### config.mk
export PLATFORM = ihp-sg13g2
export DESIGN_NAME = bcd_mod_counter
export DESIGN_NICKNAME = d
export VERILOG_FILES = /design/src/rtl/bcd_pkg.sv /design/src/rtl/bcd_digit.sv /design/src/rtl/bcd_mod_counter.sv
export SDC_FILE = /design/constraint.sdc
export NUM_CORES = 1
export LEC_CHECK = 0
export ABC_CLOCK_PERIOD_IN_PS = 1000
export BUFFER_PORTS_ARGS = -buffer_cell sg13g2_buf_2
export CORE_AREA = 20 20 83 86
export DETAILED_ROUTE_END_ITERATION = 10
export DIE_AREA = 0 0 103 106
export GPL_TIMING_DRIVEN = 0
export MAX_ROUTING_LAYER = Metal4
export PLACE_DENSITY_LB_ADDON = 0.15
export SKIP_LAST_GASP = 1
export SYNTH_ARGS = -nofsm -noshare
export SYNTH_HDL_FRONTEND = slang
export SYNTH_SLANG_ARGS = --single-unit
### constraint.sdc
create_clock -name CLK -period 1 [get_ports CLK]
set_clock_uncertainty 0.1 [all_clocks]
set_input_delay 0.2 -clock CLK [delete_from_list [all_inputs] [get_ports CLK]]
set_output_delay 0.2 -clock CLK [all_outputs]
set_load 0.005 [all_outputs]
### src/rtl/bcd_pkg.sv
// ----------------------------------------------------------------------------
// bcd_pkg
//   Shared types and elaboration-time helpers for the BCD counter family.
//
//   Contents:
//     bcd_digit_t    : one packed BCD digit (4 bits)
//     bcd_word_t     : widest supported BCD word (BCD_MAX_DIGITS digits)
//     BCD_MAX_DIGIT  : largest legal digit value (9)
//     to_bcd()       : integer -> BCD word, used to build the MODULUS-1 constant
//     pow10()        : 10**n as a longint, used by the parameter range check
//     bcd_valid()    : load check (all digits <= 9 and value <= limit)
// ----------------------------------------------------------------------------
package bcd_pkg;

    localparam int BCD_MAX_DIGITS = 16;

    typedef logic [3:0]                  bcd_digit_t;
    typedef logic [4*BCD_MAX_DIGITS-1:0] bcd_word_t;

    localparam bcd_digit_t BCD_MAX_DIGIT = 4'd9;

    // Convert a non-negative integer to packed BCD, digit 0 in [3:0].
    function automatic bcd_word_t to_bcd(int value, int digits);
        bcd_word_t r;
        int        v;
        r = '0;
        v = value;
        for (int i = 0; i < BCD_MAX_DIGITS; i++) begin
            if (i < digits) begin
                r[4*i +: 4] = bcd_digit_t'(v % 10);
                v           = v / 10;
            end
        end
        return r;
    endfunction

    function automatic longint pow10(int n);
        longint r;
        r = 1;
        for (int i = 0; i < n; i++) begin
            r = r * 10;
        end
        return r;
    endfunction

    // Packed BCD words order exactly like their decimal values once every
    // digit is <= 9, so the range check is a plain unsigned compare.
    function automatic logic bcd_valid(bcd_word_t value, int digits, bcd_word_t limit);
        logic ok;
        ok = (value <= limit);
        for (int i = 0; i < BCD_MAX_DIGITS; i++) begin
            if ((i < digits) && (value[4*i +: 4] > BCD_MAX_DIGIT)) begin
                ok = 1'b0;
            end
        end
        return ok;
    endfunction

endpackage

### src/rtl/bcd_digit.sv
// ----------------------------------------------------------------------------
// bcd_digit
//   Combinational single-digit BCD step cell. When cin is high the digit
//   steps once in the direction given by up; cout flags the wrap (9->0 when
//   counting up, 0->9 when counting down) so cells chain into a ripple of
//   carries/borrows. With cin low the digit passes through unchanged.
//
//   Ports:
//     d    : current digit value
//     up   : 1 = increment, 0 = decrement
//     cin  : carry-in (up) / borrow-in (down) -- step request for this digit
//     q    : stepped digit value
//     cout : carry-out (up) / borrow-out (down)
// ----------------------------------------------------------------------------
module bcd_digit
    import bcd_pkg::*;
(
    input  bcd_digit_t d,
    input  logic       up,
    input  logic       cin,
    output bcd_digit_t q,
    output logic       cout
);

    always_comb begin
        // NOTE: every output gets a default first so no path leaves it
        // unassigned; otherwise synthesis infers a latch.
        q    = d;
        cout = 1'b0;
        if (cin) begin
            if (up) begin
                if (d == BCD_MAX_DIGIT) begin
                    q    = '0;
                    cout = 1'b1;
                end else begin
                    q = d + 4'd1;
                end
            end else begin
                if (d == '0) begin
                    q    = BCD_MAX_DIGIT;
                    cout = 1'b1;
                end else begin
                    q = d - 4'd1;
                end
            end
        end
    end

endmodule

### src/rtl/bcd_mod_counter.sv
// ----------------------------------------------------------------------------
// bcd_mod_counter
//   Cascadable up/down BCD counter with arbitrary modulus. Counts over
//   0..MODULUS-1 in packed BCD; COUT flags the cycle whose edge wraps the
//   count so it can drive EN of the next stage directly (same clock, no
//   ripple clocking).
//
//   Build option: define BCD_COUNTER_LOAD_EN to enable the synchronous
//   parallel load (with validity check). Without it LOAD and DIN are kept
//   on the port list but ignored, and COUT does not depend on LOAD.
//
//   Parameters:
//     DIGITS  : number of BCD digits (count width 4*DIGITS)
//     MODULUS : decimal modulus, 2 <= MODULUS <= 10**DIGITS
//
//   Ports:
//     CLK  : rising-edge clock
//     CLR  : synchronous active-high clear (highest priority)
//     EN   : count enable, one step per enabled cycle
//     UP   : 1 = count up, 0 = count down
//     LOAD : synchronous load strobe (overrides EN)
//     DIN  : BCD load value, digit 0 in [3:0]
//     DOUT : registered BCD count
//     COUT : combinational terminal-count carry/borrow
// ----------------------------------------------------------------------------
module bcd_mod_counter
    import bcd_pkg::*;
#(
    parameter int DIGITS  = 2,
    parameter int MODULUS = 60
) (
    input  logic                CLK,
    input  logic                CLR,
    input  logic                EN,
    input  logic                UP,
    input  logic                LOAD,
    input  logic [4*DIGITS-1:0] DIN,
    output logic [4*DIGITS-1:0] DOUT,
    output logic                COUT
);

    localparam int           W        = 4 * DIGITS;
    localparam bcd_word_t    MAX_WORD = to_bcd(MODULUS - 1, DIGITS);
    localparam logic [W-1:0] MAX_BCD  = MAX_WORD[W-1:0];

    if ((DIGITS < 1) || (DIGITS > BCD_MAX_DIGITS) || (MODULUS < 2) ||
        (longint'(MODULUS) > pow10(DIGITS))) begin : g_bad_params
        $fatal(1, "bcd_mod_counter: DIGITS/MODULUS out of range");
    end

    // Plain BCD step of the whole word: digit 0 always steps, higher digits
    // step on the carry/borrow of the digit below.
    logic [W-1:0]    step_val;
    logic [DIGITS:0] chain;

    assign chain[0] = 1'b1;

    for (genvar g = 0; g < DIGITS; g++) begin : g_digit
        bcd_digit u_digit (
            .d    (DOUT[4*g +: 4]),
            .up   (UP),
            .cin  (chain[g]),
            .q    (step_val[4*g +: 4]),
            .cout (chain[g+1])
        );
    end

    // The top-digit carry only matters when MODULUS == 10**DIGITS, and that
    // case is already covered by the modulus compare below.
    logic unused_chain;
    assign unused_chain = chain[DIGITS];

    logic at_terminal;
    assign at_terminal = UP ? (DOUT == MAX_BCD) : (DOUT == '0);

    logic [W-1:0] count_next;

    always_comb begin
        count_next = DOUT;
        if (EN) begin
            if (at_terminal) begin
                count_next = UP ? '0 : MAX_BCD;
            end else begin
                count_next = step_val;
            end
        end
    end

`ifdef BCD_COUNTER_LOAD_EN
    // Out-of-range or non-BCD load values clear the count so DOUT never
    // leaves 0..MODULUS-1.
    logic         load_ok;
    logic [W-1:0] load_val;

    assign load_ok  = bcd_valid(bcd_word_t'(DIN), DIGITS, MAX_WORD);
    assign load_val = load_ok ? DIN : '0;
    assign COUT     = EN & ~CLR & ~LOAD & at_terminal;
`else
    logic unused_load;
    assign unused_load = ^{LOAD, DIN};
    assign COUT        = EN & ~CLR & at_terminal;
`endif

    // NOTE: clocked state is written with non-blocking assignments so every
    // register samples pre-edge values, independent of statement order.
    always_ff @(posedge CLK) begin
        // NOTE: CLR is sampled on the clock edge (synchronous) and only the
        // count register needs clearing; there is no other state.
        if (CLR) begin
            DOUT <= '0;
        end
`ifdef BCD_COUNTER_LOAD_EN
        else if (LOAD) begin
            DOUT <= load_val;
        end
`endif
        else begin
            DOUT <= count_next;
        end
    end

endmodule
### ihp-sg13g2_excerpts/config.mk
# Some lines of ihp-sg13g2/config.mk
# A value set with ?= is a default, which the design's own settings replace.
export DONT_USE_CELLS += \
sg13g2_lgcp_1 \
sg13g2_sighold \
sg13g2_slgcp_1 \
sg13g2_dfrbp_2
export MIN_ROUTING_LAYER    ?= Metal2
export MAX_ROUTING_LAYER    ?= Metal5
### ihp-sg13g2_excerpts/tech.lef
# Some lines of ihp-sg13g2/lef/sg13g2_tech.lef
LAYER Metal2
  TYPE ROUTING ;
  DIRECTION VERTICAL ;
  PITCH 0.48 ;
  WIDTH 0.20 ;
END Metal2
LAYER Metal3
  TYPE ROUTING ;
  DIRECTION HORIZONTAL ;
  PITCH 0.42 ;
  WIDTH 0.20 ;
END Metal3
LAYER Metal4
  TYPE ROUTING ;
  DIRECTION VERTICAL ;
  PITCH 0.48 ;
  WIDTH 0.20 ;
END Metal4
LAYER Metal5
  TYPE ROUTING ;
  DIRECTION HORIZONTAL ;
  PITCH 0.42 ;
  WIDTH 0.20 ;
END Metal5
# Some lines of ihp-sg13g2/lef/sg13g2_stdcell.lef
SITE CoreSite
  CLASS CORE ;
  SIZE 0.48 BY 3.78 ;
END CoreSite
### ihp-sg13g2_excerpts/setRC.tcl
# Some lines of ihp-sg13g2/setRC.tcl
# Resistance in kohm and capacitance in pF, per um of wire. Final timing uses extracted values instead.
set_layer_rc -layer Metal2 -resistance 2.53519E-03 -capacitance 1.69121E-04
set_layer_rc -layer Metal3 -resistance 1.54329E-03 -capacitance 1.82832E-04
set_layer_rc -layer Metal4 -resistance 6.31424E-04 -capacitance 1.66454E-04
set_layer_rc -layer Metal5 -resistance 6.84051E-04 -capacitance 8.57431E-05
set_wire_rc -signal -resistance 2.07259E-03 -capacitance 1.73072E-04
set_wire_rc -clock -resistance 2.48603E-03 -capacitance 1.44812E-04
### ihp-sg13g2_excerpts/cells.lib
/* An excerpt, not the whole library; the values are those that the flow read. Cells: for some kinds
   of gate, the type with the most total area after synthesis. Some cells of the worst setup path
   after layout are included. Delay tables are given for some arcs of that path. Other cells,
   attributes and tables are omitted. */
/* ihp-sg13g2/lib/sg13g2_stdcell_typ_1p20V_25C.lib */
library (sg13g2_stdcell_typ_1p20V_25C) {
  delay_model : table_lookup;
  capacitive_load_unit (1,pf);
  leakage_power_unit : "1pW";
  time_unit : "1ns";
  voltage_unit : "1V";
  input_threshold_pct_fall : 50;
  input_threshold_pct_rise : 50;
  nom_temperature : 25;
  nom_voltage : 1.2;
  output_threshold_pct_fall : 50;
  output_threshold_pct_rise : 50;
  slew_lower_threshold_pct_fall : 20;
  slew_lower_threshold_pct_rise : 20;
  slew_upper_threshold_pct_fall : 80;
  slew_upper_threshold_pct_rise : 80;
  operating_conditions (sg13g2_stdcell_typ_1p20V_25C) {
    process : 1;
    temperature : 25;
    voltage : 1.2;
  }
  lu_table_template (TIMING_DELAY_7x7ds1) {
    variable_1 : input_net_transition;
    variable_2 : total_output_net_capacitance;
  }
  cell (sg13g2_buf_2) {
    area : 9.072;
    pin (X) {
      direction : "output";
      function : "A";
      timing () {
        related_pin : "A";
        timing_sense : positive_unate;
        timing_type : combinational;
        cell_rise (TIMING_DELAY_7x7ds1) {
          index_1 ("0.0186, 0.0966, 0.174, 0.3294, 0.6408, 1.263, 2.5074");
          index_2 ("0.001, 0.0468, 0.078, 0.1296, 0.216, 0.36, 0.6");
          values ( \
            "0.0560683, 0.126202, 0.169967, 0.241918, 0.362315, 0.562233, 0.895548", \
            "0.0935084, 0.164723, 0.20844, 0.280341, 0.400506, 0.601202, 0.934418", \
            "0.117733, 0.190429, 0.234213, 0.306203, 0.42641, 0.626761, 0.960431", \
            "0.152792, 0.229717, 0.272788, 0.344359, 0.46425, 0.664215, 0.997503", \
            "0.200937, 0.287749, 0.330368, 0.401223, 0.520785, 0.719891, 1.05289", \
            "0.26609, 0.368462, 0.411913, 0.48229, 0.601108, 0.800279, 1.13212", \
            "0.354724, 0.48041, 0.528316, 0.600564, 0.719995, 0.917843, 1.24889" \
          );
        }
      }
    }
    pin (A) {
      direction : "input";
      capacitance : 0.00261926;
    }
  }
  cell (sg13g2_buf_8) {
    area : 23.5872;
    cell_leakage_power : 692.69;
    pin (X) {
      direction : "output";
      function : "A";
    }
    pin (A) {
      direction : "input";
      capacitance : 0.00856578;
    }
  }
  cell (sg13g2_dfrbpq_1) {
    area : 48.9888;
    cell_leakage_power : 510.516;
    pin (Q) {
      direction : "output";
      function : "IQ";
    }
    pin (CLK) {
      direction : "input";
      capacitance : 0.00276968;
    }
    pin (D) {
      direction : "input";
      capacitance : 0.00141962;
    }
    pin (RESET_B) {
      direction : "input";
      capacitance : 0.00508666;
    }
    ff (IQ,IQN) {
      clear : "RESET_B'";
      clocked_on : "CLK";
      next_state : "D";
    }
  }
  cell (sg13g2_nor2_2) {
    area : 10.8864;
    pin (Y) {
      direction : "output";
      function : "!(A+B)";
      timing () {
        related_pin : "B";
        timing_sense : negative_unate;
        timing_type : combinational;
        cell_rise (TIMING_DELAY_7x7ds1) {
          index_1 ("0.0186, 0.0966, 0.174, 0.3294, 0.6408, 1.263, 2.5074");
          index_2 ("0.001, 0.0234, 0.039, 0.0648, 0.108, 0.18, 0.3");
          values ( \
            "0.0310609, 0.0993172, 0.144975, 0.219761, 0.344584, 0.552478, 0.899323", \
            "0.0515849, 0.133242, 0.179925, 0.255235, 0.380412, 0.588677, 0.935714", \
            "0.062146, 0.161613, 0.212425, 0.289809, 0.415365, 0.623506, 0.970105", \
            "0.0767924, 0.204997, 0.266687, 0.354271, 0.486423, 0.696637, 1.04305", \
            "0.0960221, 0.26652, 0.346924, 0.456857, 0.612191, 0.839146, 1.19266", \
            "0.121341, 0.34647, 0.454533, 0.599503, 0.797765, 1.07213, 1.46405", \
            "0.153764, 0.45101, 0.594452, 0.790402, 1.05603, 1.41106, 1.90204" \
          );
        }
      }
    }
    pin (A) {
      direction : "input";
      capacitance : 0.00580332;
    }
    pin (B) {
      direction : "input";
      capacitance : 0.00560432;
    }
  }
  cell (sg13g2_o21ai_1) {
    area : 9.072;
    cell_leakage_power : 126.64;
    pin (Y) {
      direction : "output";
      function : "!((A1+A2)*B1)";
    }
    pin (A1) {
      direction : "input";
      capacitance : 0.00337155;
    }
    pin (A2) {
      direction : "input";
      capacitance : 0.0033406;
    }
    pin (B1) {
      direction : "input";
      capacitance : 0.00320963;
    }
  }
}
### After elaboration in Yosys (flattened, before gate mapping)

Index checks and enable logic that the tools add are counted.

* register bits: 8

* add/sub/neg operators: 4
* equality and inequality tests: 3
* mux-type cells: 13
* bitwise operators: 3
* reductions and logical operators: 5

Operators with widths (count)
* 2-to-1 mux 4 bit: 7
* adder 4 x 1 -> 4 bit (second input constant): 2
* equality test 4 bit (second input constant): 2
* equality test 8 x 7 -> 1 bit (second input constant): 1
* zero test 4 bit: 2
* zero test 8 bit: 1
* 2-to-1 mux 8 bit: 1
* subtractor 4 x 1 -> 4 bit (second input constant): 2
* 2-to-1 mux 7 bit: 1
* 2-to-1 mux 1 bit: 4
* AND 1 bit: 2
* AND reduction 2 bit: 1
* nonzero test 2 bit: 1
* inverter 1 bit: 1

### Depth between registers and ports, before layout

* word-level depth: 5
* mapped depth: 7

### Hierarchy

Synthesis repeated with hierarchy kept, for this count alone.

* cells, all modules: 115
* area total of the unflattened synthesis: 1503.9 um^2

Modules (own cells, without submodules)
* bcd_mod_counter: instances 1, cells an instance 49, area an instance 774.7 um^2, sequential area each 391.9 um^2
* bcd_digit: instances 2, cells an instance 33, area an instance 364.6 um^2, sequential area each 0.0 um^2

### Worst setup path after synthesis

No wires, ideal clock.

* path type: reg-to-reg
* start point: reg DOUT[0]
* end point: reg DOUT[7]
* library setup time: 0.124 ns
* data arrival time: 0.877 ns
* required time: 0.776 ns
* setup slack: -0.101 ns
* stages on the path, launching flop included: 6
* period minus slack after synthesis: 1.101 ns
* path through: dfrbpq_1 buf_16 and3_1 o21ai_1 or4_1 a21oi_2

* cells in the longest elaborated chain, start to end: 5

RTL lines
* start, declared: line bcd_mod_counter.sv:38 `output logic [4*DIGITS-1:0] DOUT,`
* start signal, assigned: line bcd_mod_counter.sv:118 `DOUT <= count_next;`
* equality test 4 bit or zero test 4 bit (tied branches): line bcd_digit.sv:32, bcd_digit.sv:39
* 2-to-1 mux 1 bit (on tied branches): line bcd_digit.sv:32, bcd_digit.sv:39
* 2-to-1 mux 1 bit: line bcd_digit.sv:31 `if (up) begin`
* nonzero test 2 bit (no source line)
* AND reduction 2 bit (no source line)

Parallel ways exist; a longest one is shown, timed or not.
A chain may end at the register's enable or synchronous reset.

### Worst setup path in the final report

* start point: reg DOUT[6]
* end point: out COUT

* cells in the longest elaborated chain, start to end: 3

RTL lines
* equality test 8 x 7 -> 1 bit or zero test 8 bit (tied branches): line bcd_mod_counter.sv:74 `assign at_terminal = UP ? (DOUT == MAX_BCD) : (DOUT == '0);`
* 2-to-1 mux 1 bit (*): line bcd_mod_counter.sv:74
* AND 1 bit (*): line bcd_mod_counter.sv:101 `assign COUT = EN & ~CLR & at_terminal;`
* end, declared: line bcd_mod_counter.sv:39 `output logic COUT`

Every way passes the cells marked *; elsewhere a longest branch is shown, timed or not.

### Cells and area after synthesis, for the excerpt's cell types

Cells by type
* dfrbpq_1: count 8, area 391.9 um^2
* o21ai_1: count 11, area 99.8 um^2
* buf_8: count 3, area 70.8 um^2
* buf_2: count 2, area 18.1 um^2
* types not in the excerpt (25): count 71, area 758.3 um^2
* all cells: count 95, area 1339.0 um^2

### Worst setup path after layout, arc by arc

Loads are pin plus wire capacitance. Wire resistance can move a delay away from a plain table lookup.

* path type: reg-to-output
* clock arrival at the launching flip-flop: 0.1559 ns

Arc by arc
* dfrbpq_2: pins CLK to Q, edges rise to fall, wire delay to the input 0.0000 ns, input slew 0.0538 ns, load capacitance 0.0146 pF, cell delay 0.2022 ns, output arrival 0.3581 ns
* buf_2: pins A to X, edges fall to fall, wire delay to the input 0.0002 ns, input slew 0.0355 ns, load capacitance 0.0206 pF, cell delay 0.0953 ns, output arrival 0.4536 ns
* buf_8: pins A to X, edges fall to fall, wire delay to the input 0.0002 ns, input slew 0.0436 ns, load capacitance 0.0449 pF, cell delay 0.0902 ns, output arrival 0.5440 ns
* nor2_2: pins B to Y, edges fall to rise, wire delay to the input 0.0001 ns, input slew 0.0318 ns, load capacitance 0.0037 pF, cell delay 0.0430 ns, output arrival 0.5871 ns
* nand4_1: pins A to Y, edges rise to fall, wire delay to the input 0.0000 ns, input slew 0.0376 ns, load capacitance 0.0086 pF, cell delay 0.1252 ns, output arrival 0.7124 ns
* o21ai_1: pins B1 to Y, edges fall to rise, wire delay to the input 0.0000 ns, input slew 0.1308 ns, load capacitance 0.0072 pF, cell delay 0.0851 ns, output arrival 0.7975 ns
* and2_1: pins A to X, edges rise to rise, wire delay to the input 0.0001 ns, input slew 0.1045 ns, load capacitance 0.0040 pF, cell delay 0.1100 ns, output arrival 0.9076 ns
* buf_2: pins A to X, edges rise to rise, wire delay to the input 0.0000 ns, input slew 0.0323 ns, load capacitance 0.0086 pF, cell delay 0.0742 ns, output arrival 0.9818 ns

* data arrival time: 0.9820 ns
* required time: 0.7000 ns
* setup slack: -0.2820 ns

==> results.md <==
* Power per cell area at 494.3 nW/um^2
* Die width at 103 um
* Worst-path clk slew at about 0.05 ns
* Worst path depth at 7
* CP top delay family: simple AND/OR/NAND/NOR gates
* First-pass GRT wire length at ~5300 um
* Core Footprint at between 3000 and 4000 sq um
* WP data required at 0.70 ns
* FP Rows at 16
* Hold WC Path Type: input pin to flop
* Critical path type: flop to primary output
* Register-to-Register Path Depth at 9
* CP max FO at 8
* Placed Area at ~1600 sq um
* Tot GR Track Use at 0.06064
* DRT antenna net count at 0
* Relative slew slack at 0.9266
* WHS Path Cells at 2
* CTS tree: built
* Max FFs per register at 8
* Power Total at approximately 0.00095 W
* Diodes inserted at 0
* Final setup violation count at 5
* Worst-Margin Slew at between 0.15 and 0.2 ns
* Vias per cell at 5.533
* Yosys Warn Count at 1
* Slowest library cell on the worst path: dfrbpq_2
* Synth unique cells at 29
* Vias in the first global route at about 840
* Cells after Synth at 95
* Final Cell Area at ~1900 sq um
* CP arrival at 0.98 ns
* Nets at 166
* Io pins at 22
* Top reg by flops: DOUT
* Die span in y at 106 um
* Switching power total at 0.0002357 W
* Non-Filler Instances at approximately 150
* DR vias at about 840
* Pins over their fanout limit at 0
* Max stage delay on crit path at ~0.20 ns
* Routed wire length at 3286 um
* Unrepaired setup endpoints after global routing: yes
* Die area at 10920 sq um
* Drt pass-1 iters at 4
* Area grow syn2layout at 43.77%
* Final slew viol count at 0
* Most Frequent Cell on Critical Path: buf_2
* Top flop regs: DOUT (8)
* Status: finished, violations left
* Yosys reg bits at 8
* Clock Power Share at 0.157
* Failing checks: setup timing
* CTS Buf Count at 3
* Port bufs at 10
* Post-synthesis sequential area ratio at 0.2927
* Setup crit start kind: flop
* Fmax at 0.7800 GHz
* Initial antenna violation count at 0
* Largest net degree at the start of global routing at 9
* Worst skew pair latency at 0.16 ns
* Critical Path End Type: primary output
* Sw Share at 0.2477
* DRC Markers at 0
* Hpwl dp at around 2100 um
* Hold_ws at ~0.08 ns
* Initial DRC count at 47
* Final setup margin at -0.2820 ns
* Num tapcells at 0
* Clock Sink Count at 8
* GP Congestion at 0.6003
* Max-Cap Viols at 0
* Comb power frac at 0.337
* VDD IR max at around 3800 uV
* Sequential group share of total power at 0.506
* WL per Instance at roughly 22 um
* H-tree depth at 1
* Root Driver: buf_2
* Final Hold Viols at 0
* Mapped cell area at roughly 1300 sq um
* Crit path buffers/inverters at 3
* Most frequent cells in the layout: buf_1 (26), buf_2 (19), o21ai_1 (11)
* Share of layout cells above drive strength 1 at 0.3224
* Period utilization at 1.282
* Leak pwr at 127.0 nW
* Clock tree buffer depth at 2
* Post-Place Cells at 121
* CP cell instances: buf_2 -> buf_8 -> nor2_2 -> nand4_1 -> o21ai_1 -> and2_1 -> buf_2
* Syn avg cell area at between 10 and 15 sq um
* Internal power at 0.0007157 W
* Commonest non-fill, non-tap cell in the layout: buf_1
* Grt total ovfl at 0
* Initial core utilization at 0.3548
* Clock period minus final worst setup slack at 1.282 ns
## layer usage
| layer | vias up | GRT usage | wire length (um) |
|---|---|---|---|
| Metal5 | - | - | 0 |
| Metal4 | 0 | 0.0004598 | 144 |
| Metal3 | 26 | 0.06188 | 1243 |
| Metal2 | 374 | 0.1191 | 1898 |
| Metal1 | 441 | - | - |
## logic make-up (layout without fill, tap and decap cells)
family / after synthesis / in the layout / synth area share
xor gates and xnor gates: 5 / 5 / 0.05420
DFF: 8 / 8 / 0.2927
buffers and inverters: 9 / 59 / 0.1274
AOI/OAI and AO/OA: 22 / 22 / 0.1598
other: 1 / 8 / 0.005420
and+or+nand+nor: 50 / 50 / 0.3605
## final cells by class
type / instances / area, sq um
Buffer: 5 / 63.50
Clock buffer: 4 / 34.47
Fill cell: 239 / 1849
Multi-Input combinational cell: 77 / 807.4
Sequential cell: 8 / 404.6
Tie cell: 8 / 58.06
Timing Repair Buffer: 50 / 557.0
## repair_timing
item,CTS,global route
setup buffers,25,14
pin swaps,14,10
gates resized for setup,28,16
endpoints found under the setup margin,8,8
hold buffers,0,0
## power by group through the flow
stage	Clock [W]	Combinational, W	Sequential [W]
4_1_cts	0.000158	0.000290	0.000480
3_3_place_gp	0	0.000217	0.000486
3_5_place_dp	0	0.000231	0.000486
6_report	0.000150	0.000321	0.000481
2_1_floorplan	0	0.000169	0.000484
5_1_grt	0.000180	0.000352	0.000482
## final timing paths
path	from	to	slack, ns
setup / recovery	DOUT[6]	COUT	-0.28
hold reg to reg	DOUT[7]	DOUT[7]	0.32
hold / removal	CLR	DOUT[7]	0.08
setup reg to reg	DOUT[6]	DOUT[6]	-0.14
## worst register-to-register path: stages, from the launching register on
cell      delay, ns
dfrbpq_2       0.20
buf_2          0.10
buf_8          0.09
nor2_2         0.04
nand4_1        0.13
buf_1          0.10
buf_1          0.08
nand4_1        0.05
nor3_2         0.04
nor3_2         0.09
## metrics by stage
step,setup slack (ns),setup TNS (ns),util
after floorplan,-0.02764,-0.04505,-
after global placement,-0.1732,-0.6675,0.3990
after detailed placement,-0.4274,-2.611,0.4163
after CTS,-0.2823,-0.8423,0.4861
after global routing,-0.3777,-1.233,0.5101
final,-0.2820,-0.7120,0.5101
## Yosys cell counts (all sizes together)
cell type   n  share of area
o21ai      11          0.075
buf         9           0.13
nor2        9          0.049
a21oi       8          0.058
dfrbpq      8           0.29
nand2b      7          0.047
nor3        6          0.051
and2        5          0.034
nor2b       4          0.027
or2         4          0.027
xnor2       4          0.043
nand4       3          0.024
a22oi       2          0.016
and3        2          0.019
nand2       2          0.011
nand3       2          0.014
nand3b      2          0.019
or3         2          0.019
a221oi      1          0.011
nor4        1         0.0081
or4         1          0.011
tiehi       1         0.0054
xor2        1          0.011
No activity file was read; power rests on OpenSTA's default activity.
